### src/rtl/cache_flush_sequencer.sv
// cache_flush_sequencer
//   Per-bank whole-cache maintenance controller. After reset it walks every
//   line issuing init ops. On a flush request it locks the core side, waits
//   for the bank to drain, walks every line (and every way in writeback mode)
//   issuing flush ops, waits for the bank to drain again, then raises the
//   flush response.
//
// Ports
//   clk, reset          clock, synchronous active-high reset
//   flush_req_*         flush request handshake (accepted only in IDLE)
//   flush_rsp_*         flush completion handshake
//   bank_idle           bank pipeline/MSHR/write queue empty
//   core_lock           bank must not accept core requests
//   op_*                maintenance op valid/ready port into the bank
//   busy                sequencer not in IDLE
//
// State | meaning
// ------+---------------------------------------------------------------
// INIT       | walking all lines with init ops after reset
// IDLE       | waiting for a flush request, core traffic allowed
// DRAIN_PRE  | core locked, waiting for the bank to go idle
// FLUSH      | walking lines (and ways in writeback mode) with flush ops
// DRAIN_POST | minimum wait plus waiting for the bank to go idle again
// RESP       | flush response held until consumed
module cache_flush_sequencer #(
  parameter int CACHE_SIZE = 1024,
  parameter int LINE_SIZE  = 16,
  parameter int NUM_BANKS  = 1,
  parameter int NUM_WAYS   = 1,
  parameter int WRITEBACK  = 0,
  localparam int LINES         = CACHE_SIZE / (LINE_SIZE * NUM_WAYS * NUM_BANKS),
  localparam int LINE_SEL_BITS = (LINES > 1) ? $clog2(LINES) : 1,
  localparam int WAY_SEL_WIDTH = (NUM_WAYS > 1) ? $clog2(NUM_WAYS) : 1
) (
  input  logic                     clk,
  input  logic                     reset,
  input  logic                     flush_req_valid,
  output logic                     flush_req_ready,
  output logic                     flush_rsp_valid,
  input  logic                     flush_rsp_ready,
  input  logic                     bank_idle,
  output logic                     core_lock,
  output logic                     op_valid,
  input  logic                     op_ready,
  output logic                     op_init,
  output logic                     op_flush,
  output logic [LINE_SEL_BITS-1:0] op_line_idx,
  output logic [WAY_SEL_WIDTH-1:0] op_way,
  output logic                     busy
);

  localparam logic [LINE_SEL_BITS-1:0] LINE_LAST = LINE_SEL_BITS'(LINES - 1);
  localparam logic [WAY_SEL_WIDTH-1:0] WAY_LAST  = WAY_SEL_WIDTH'(NUM_WAYS - 1);
  localparam bit                       WALK_WAYS = (WRITEBACK != 0) && (NUM_WAYS > 1);
  // Down-counter loaded on entry to DRAIN_POST; the first DRAIN_POST cycle
  // plus one counted cycle gives the two-cycle minimum before bank_idle is
  // trusted (bank_idle is registered inside the bank).
  localparam logic [1:0]               DRAIN_MIN = 2'd1;

  typedef enum logic [2:0] {
    S_INIT,
    S_IDLE,
    S_DRAIN_PRE,
    S_FLUSH,
    S_DRAIN_POST,
    S_RESP
  } state_t;

  state_t                   state, state_nxt;
  logic [LINE_SEL_BITS-1:0] line, line_nxt;
  logic [WAY_SEL_WIDTH-1:0] way, way_nxt;
  logic [1:0]               timer, timer_nxt;
  logic                     op_fire;

  // op_valid is the registered output, so the cycle right after reset
  // (op_valid still 0) can never count as a handshake.
  assign op_fire = op_valid && op_ready;

  always_comb begin
    state_nxt = state;
    line_nxt  = line;
    way_nxt   = way;
    timer_nxt = timer;
    case (state)
      S_INIT: begin
        if (op_fire) begin
          if (line == LINE_LAST) begin
            line_nxt  = '0;
            state_nxt = S_IDLE;
          end else begin
            line_nxt = line + 1'b1;
          end
        end
      end
      S_IDLE: begin
        if (flush_req_valid) state_nxt = S_DRAIN_PRE;
      end
      S_DRAIN_PRE: begin
        if (bank_idle) state_nxt = S_FLUSH;
      end
      S_FLUSH: begin
        if (op_fire) begin
          if (WALK_WAYS && (way != WAY_LAST)) begin
            way_nxt = way + 1'b1;
          end else begin
            way_nxt = '0;
            if (line == LINE_LAST) begin
              line_nxt  = '0;
              timer_nxt = DRAIN_MIN;
              state_nxt = S_DRAIN_POST;
            end else begin
              line_nxt = line + 1'b1;
            end
          end
        end
      end
      S_DRAIN_POST: begin
        if (timer != 2'd0) begin
          timer_nxt = timer - 2'd1;
        end else if (bank_idle) begin
          state_nxt = S_RESP;
        end
      end
      S_RESP: begin
        if (flush_rsp_ready) state_nxt = S_IDLE;
      end
      default: begin
        state_nxt = S_INIT;
        line_nxt  = '0;
        way_nxt   = '0;
        timer_nxt = '0;
      end
    endcase
  end

  // Outputs are registered from the next state so they line up with the
  // state register without any input-to-output combinational path.
  always_ff @(posedge clk) begin
    if (reset) begin
      state           <= S_INIT;
      line            <= '0;
      way             <= '0;
      timer           <= '0;
      op_valid        <= 1'b0;
      op_init         <= 1'b0;
      op_flush        <= 1'b0;
      op_line_idx     <= '0;
      op_way          <= '0;
      flush_req_ready <= 1'b0;
      flush_rsp_valid <= 1'b0;
      core_lock       <= 1'b1;
      busy            <= 1'b1;
    end else begin
      state           <= state_nxt;
      line            <= line_nxt;
      way             <= way_nxt;
      timer           <= timer_nxt;
      op_valid        <= (state_nxt == S_INIT) || (state_nxt == S_FLUSH);
      op_init         <= (state_nxt == S_INIT);
      op_flush        <= (state_nxt == S_FLUSH);
      op_line_idx     <= line_nxt;
      op_way          <= way_nxt;
      flush_req_ready <= (state_nxt == S_IDLE);
      flush_rsp_valid <= (state_nxt == S_RESP);
      core_lock       <= (state_nxt != S_IDLE);
      busy            <= (state_nxt != S_IDLE);
    end
  end

endmodule

### config.mk
export PLATFORM = asap7
export DESIGN_NAME = cache_flush_sequencer
export DESIGN_NICKNAME = d
export VERILOG_FILES = /design/src/rtl/cache_flush_sequencer.sv
export SDC_FILE = /design/constraint.sdc
export NUM_CORES = 1
export LEC_CHECK = 0
export ABC_AREA = 1
export BUFFER_PORTS_ARGS = -buffer_cell BUFx2_ASAP7_75t_R
export CAP_MARGIN = 40
export CORE_MARGIN = 1
export CORE_UTILIZATION = 30
export CORNER = TC
export CTS_BUF_LIST = BUFx8_ASAP7_75t_R
export DETAILED_ROUTE_END_ITERATION = 8
export GPL_ROUTABILITY_DRIVEN = 0
export GPL_TIMING_DRIVEN = 0
export PLACE_DENSITY_LB_ADDON = 0.25
export SETUP_SLACK_MARGIN = 5.0
export SYNTH_ARGS = -nofsm -noshare
export SYNTH_HDL_FRONTEND = slang
export SYNTH_SLANG_ARGS = --single-unit
### constraint.sdc
# times in ps, capacitances in fF
create_clock -name clk -period 345 [get_ports clk]
set_clock_uncertainty 5 [all_clocks]
set_input_delay 51.75 -clock clk [delete_from_list [all_inputs] [get_ports clk]]
set_output_delay 51.75 -clock clk [all_outputs]
set_load 5 [all_outputs]
==> results of run 1 <==
==> power by group <==
| group | total, uW | leakage [uW] | switching [uW] | internal [uW] |
|---|---|---|---|---|
| logic | 11.8 | 0.0136 | 7.42 | 4.36 |
| clock network | 51.7 | 0.000767 | 21.4 | 30.3 |
| registers | 60.0 | 0.00374 | 0.843 | 59.2 |
==> cell families after synthesis <==
logic type                after synthesis  share of synthesized area [%]
and+or+nand+nor                        49                           36.3
xor gates and xnor gates                1                           1.01
buffers and inverters                  31                           11.2
DFF                                    17                           31.1
AOI/OAI and AO/OA                      29                           20.1
other                                   1                          0.274
==> worst min path at each step <==
stage,depth (start not counted),slack (ps),startpoint,endpoint
3_3_place_gp,1,56,line[1]$_SDFFE_PP0P_,line[1]$_SDFFE_PP0P_
2_1_floorplan,1,54,line[1]$_SDFFE_PP0P_,line[1]$_SDFFE_PP0P_
6_report,2,19,reset,line[2]$_SDFFE_PP0P_
5_1_grt,2,20,reset,line[2]$_SDFFE_PP0P_
3_5_place_dp,1,57,line[1]$_SDFFE_PP0P_,line[1]$_SDFFE_PP0P_
4_1_cts,2,19,reset,line[2]$_SDFFE_PP0P_
==> critical path, cell delays in order, from the launching register on <==
cell      delay [ps]
DFFHQNx1          80
INVx4             22
OR3x2             48
NOR2x2            16
AOI21x1           17
NAND3x2           23
AND2x4            24
==> per-stage QoR <==
step                      cells  setup WS [ps]  hold WS (ps)  area (um^2)
after floorplan             128            108          54.2         15.9
after detailed placement    197           95.4          57.2         18.7
after global routing        201           87.3          19.8         19.3
final                       201           97.5          19.1         19.3
after CTS                   201           96.4          19.4         19.3
after global placement      197           95.6          55.8         18.7
==> registers in the layout, summed over array words and instances (netlist names) <==
signal,count
line,6
state,3
timer,2
busy,1
flush_req_ready,1
flush_rsp_valid,1
op_flush,1
op_init,1
op_valid,1
==> per-layer routing <==
layer	track usage (%)	vias to the layer above	routed length [um]
M1	-	429	-
M2	8.43	539	111
M3	8.36	32	128
M4	1.45	17	10
M5	2.15	0	15
M6	0	0	0
M7	0	-	0
==> final cells by class <==
cell class | instances | area share, %
timing repair buffer | 17 | 6.43
tie | 1 | 0.227
clock inverter | 1 | 0.303
tap | 52 | 7.87
multi-input combinational | 79 | 47.5
buffer | 4 | 1.97
clock buffer | 3 | 2.72
inverter | 27 | 7.26
sequential | 17 | 25.7
==> placed cells by master (no fill, tap or decap), drive strengths merged, types with 3 or more instances in the layout <==
master and count:
INV 28, BUF 24, NOR2 18, DFFHQN 17
NAND2 16, AOI21 10, OAI21 7, AO21 7
AND2 7, OA21 4, AND3 3, NAND3 3
==> reports/metrics.cfg, run 1 <==
[outcome]
outcome=finished clean

[synth]
synth_top_area_share_pct=31.1
synthTopCellsByCount=INVx1 (19), DFFHQNx1 (17), NOR2x1 (13)
synth_most_common_cell=INVx1
synth_top_area_cell=DFFHQNx1
syn_inst=128
synthTopCellsByArea=DFFHQNx1 (31%), AOI21x1 (7.3%), NOR2x1 (7.1%)
yosysSeqAreaShare_pct=31.1
synth_area_um2=15.9
synthArstFlopShare_pct=0
ys.flop_type=DFFHQNx1
syn_nets=134
synth.distinct_cells=28
avgSynthCellArea_um2=0.125
synth-seq-cells=17
synth-warning-count=1

[die]
die_h_um=9.29
die_w_um=9.29
io_pins=20
initial_core_util_pct=31.4
fp.dieArea_um2=86.3
core_um2=50.8
rows=26

[clock_tree]
h-tree-depth=1
cts_tree=done
cts_sinks=17
cts_setup_buffers=0
cts_resized=0
cts_root_buffer=BUFx8
insertion_delay_ps=45
clk_pin_slew_ps=15
clockBufferDepth=2
cts_buffers=3
cts.hold.buffers_added=0

[timing]
finalCriticalPeriod_ps=247
rsz0062_at_grt=no
period_share_pct=71.7
fmax_mhz=4040
tightestPinTransition_ps=71.4
fin_tns_setup_ps=0
setup_viol=0
finalHoldViolCount=0
relSlewSlack_pct=77.7
slew_viol_final=0

[pwr]
powerDensity_nw_per_um2=6410
total_power_uw=124
peakVddDrop_mv=1.41
power.leakage_uw=0.0181

[grt]
grt_pass1_wl_um=462
overflow=0
grt_max_degree=11
first_global_vias=1054
grtUsageTotal_pct=4.18

[run]
maxCapViolCount=0

[min_path]
hold_class=input port to register

[routing]
vias_per_cell=5.06
postRouteAntennaNets=0
drcViolationCount=0
drt_wl_total_um=265
first_iter_violations=8
wl_per_cell_um=1.32
vias=1017
first_pass_iters=2

[layout]
fillers=264
finalNetCount=156
multi_input_area_um2=9.16
regArea_um2=4.96
fin_util_pct=37.9
num_antenna_cells=0
areaGrowthSynthToFinish_pct=21.0
drive_gt1_share_pct=42.3

[critical_path]
reg2reg_from=state[1]$_SDFF_PP0_
cp.arrival_ps=277
worstReg2RegEnd=state[0]$_SDFF_PP0_
crit_fanout=6
crit_path_end=state[0]$_SDFF_PP0_
crit_path_end_kind=register
cp-start-kind=register
crit_start=state[1]$_SDFF_PP0_
required_ps=374
crit_type=register to register
reg2reg_slack_ps=98
worst_r2r_path_depth=6

[placed_design]
io_buffer_count=17
hpwl_um=225

(Power assumes the default switching activity.)
==> run 2: changes to the inputs <==
clock period = 231 ps   (was 345 ps; I/O delays follow)
==> run 2 against run 1 <==
  * Sequential share of layout area fell by 2.0 points
  * First-iteration DRC count rose by 140%
  * Cell count rose by 8.5%
  * Combinational power rose by 66%
  * Non-clock buffer count rose by 17
  * Clock power rose by 46%
  * Design area rose by 8.8%
  * Critical path depth did not move
  * Global-route usage rose by 0.058 points
  * Sequential cell count did not move
  * Wire length rose by 4.5%
  * Critical path type unchanged
  * Critical endpoint is now flush_rsp_valid$_SDFF_PP0_
  * Largest cell class unchanged
==> reports/metrics.cfg, run 2 (synthesis results as in run 1) <==
[layout]
design_area_um2=21.0
fin_util_pct=41.3
finalNetCount=173
max_flop_register=line
drive_gt1_share_pct=50.0
layout_common_cells=INVx1 (19), BUFx2 (19), BUFx3 (17), DFFHQNx1 (16), NOR2x1 (11)
areaGrowthSynthToFinish_pct=31.6
num_antenna_cells=0
top_regs=line: 6 flops, state: 3 flops, timer: 2 flops
largest_reg_flops=6

[die]
core_um2=50.8
die_w_um=9.29
initial_core_util_pct=31.4
fp.dieArea_um2=86.3
io_pins=20
rows=26
die_h_um=9.29

[timing]
relSlewSlack_pct=81.8
tightestPinTransition_ps=58.4
setup_viol=0
finalHoldViolCount=0
rsz0062_at_grt=yes
period_share_pct=97.5
post-route-worst-setup-slack_ps=5.87
fmax_mhz=4440
finalCriticalPeriod_ps=225
slew_viol_final=0

[routing]
m4_length_um=17
postRouteAntennaNets=0
wl_m2_um=109
dr_wl_m3_um=139
drcViolationCount=0
first_iter_violations=19
wl_per_cell_um=1.27
drt_wl_total_um=277
vias=1060
vias_per_cell=4.86
first_pass_iters=2

[placed_design]
dp_slack_ps=-16.1
io_buffer_count=17
hpwl_um=221
placed_area_um2=18.7

[grt]
grtUsageTotal_pct=4.24
first_global_vias=1090
grt_pass1_wl_um=470
grt_max_degree=11
overflow=0

[critical_path]
crit_fanout=4
crit_path_end_kind=register
crit_type=register to register
cp-start-kind=register
cp.arrival_ps=255
reg2reg_slack_ps=6
required_ps=261

[clock_tree]
cts_root_buffer=BUFx8
cts_buffers=3
cts.hold.buffers_added=0
cts_sinks=17
insertion_delay_ps=44
clockBufferDepth=2
cts_tree=done
h-tree-depth=1
clk_pin_slew_ps=14

[pwr]
powerDensity_nw_per_um2=8810
peakVddDrop_mv=2.10
power.leakage_uw=0.0219

[min_path]
hold_class=input port to register

[outcome]
outcome=finished clean

[run]
maxCapViolCount=0

## run 2: layout make-up
| class | instances | area, um^2 |
|---|---|---|
| Buffer | 4 | 0.379 |
| Clock buffer | 3 | 0.525 |
| Clock inverter | 1 | 0.0583 |
| Fill cell | 280 | 29.8 |
| Inverter | 27 | 1.41 |
| Multi-Input combinational cell | 79 | 9.27 |
| Sequential cell | 17 | 4.97 |
| Tap cell | 52 | 1.52 |
| Tie cell | 1 | 0.0437 |
| Timing Repair Buffer | 34 | 2.78 |
## run 2: power breakdown
group          switching (uW)  total, uW  leakage, uW  internal [uW]
Combinational            11.8       19.6       0.0173           7.78
Clock                    30.3       75.6     0.000767           45.2
Sequential               1.10       89.5      0.00379           88.4
## run 2: worst paths after layout
check                         from                          to  depth (start not counted)
max            state[0]$_SDFF_PP0_  flush_rsp_valid$_SDFF_PP0_                          6
min reg2reg  timer[0]$_SDFFE_PP0P_       timer[0]$_SDFFE_PP0P_                          1
min                          reset        line[2]$_SDFFE_PP0P_                          2
max reg2reg    state[0]$_SDFF_PP0_  flush_rsp_valid$_SDFF_PP0_                          6
## run 2: per-stage QoR
stage / power (uW) / setup TNS [ps] / hold WS (ps) / instances
after floorplan: 106 / -3.24 / 45.8 / 128
after global placement: 110 / -54.2 / 49.7 / 197
after detailed placement: 110 / -69.8 / 49.9 / 197
after CTS: 186 / 0 / 3.19 / 214
after global routing: 189 / 0 / 3.76 / 218
final: 185 / 0 / 2.44 / 218
## run 2: critical path: stages (launching register included)
cell and delay, ps:
DFFHQNx1 65, INVx2 19, OR3x2 44, NOR2x2 15
AOI21x1 16, NAND3x2 25, AND2x4 24
## run 2: what timing repair did
| item | CTS | global route |
|---|---|---|
| gates resized for setup | 1 | 2 |
| pin swaps | 5 | 10 |
| setup buffers | 13 | 4 |
| endpoints found under the setup margin | 8 | 5 |
## run 2: layer usage
layer  vias up  GRT usage (%)  part of all wire [%]
M5           0           1.37                   4.0
M2         543           8.60                    39
M4          15           1.73                   6.1
M1         463              -                     -
M7           -              0                     0
M3          39           8.83                    50
M6           0              0                     0
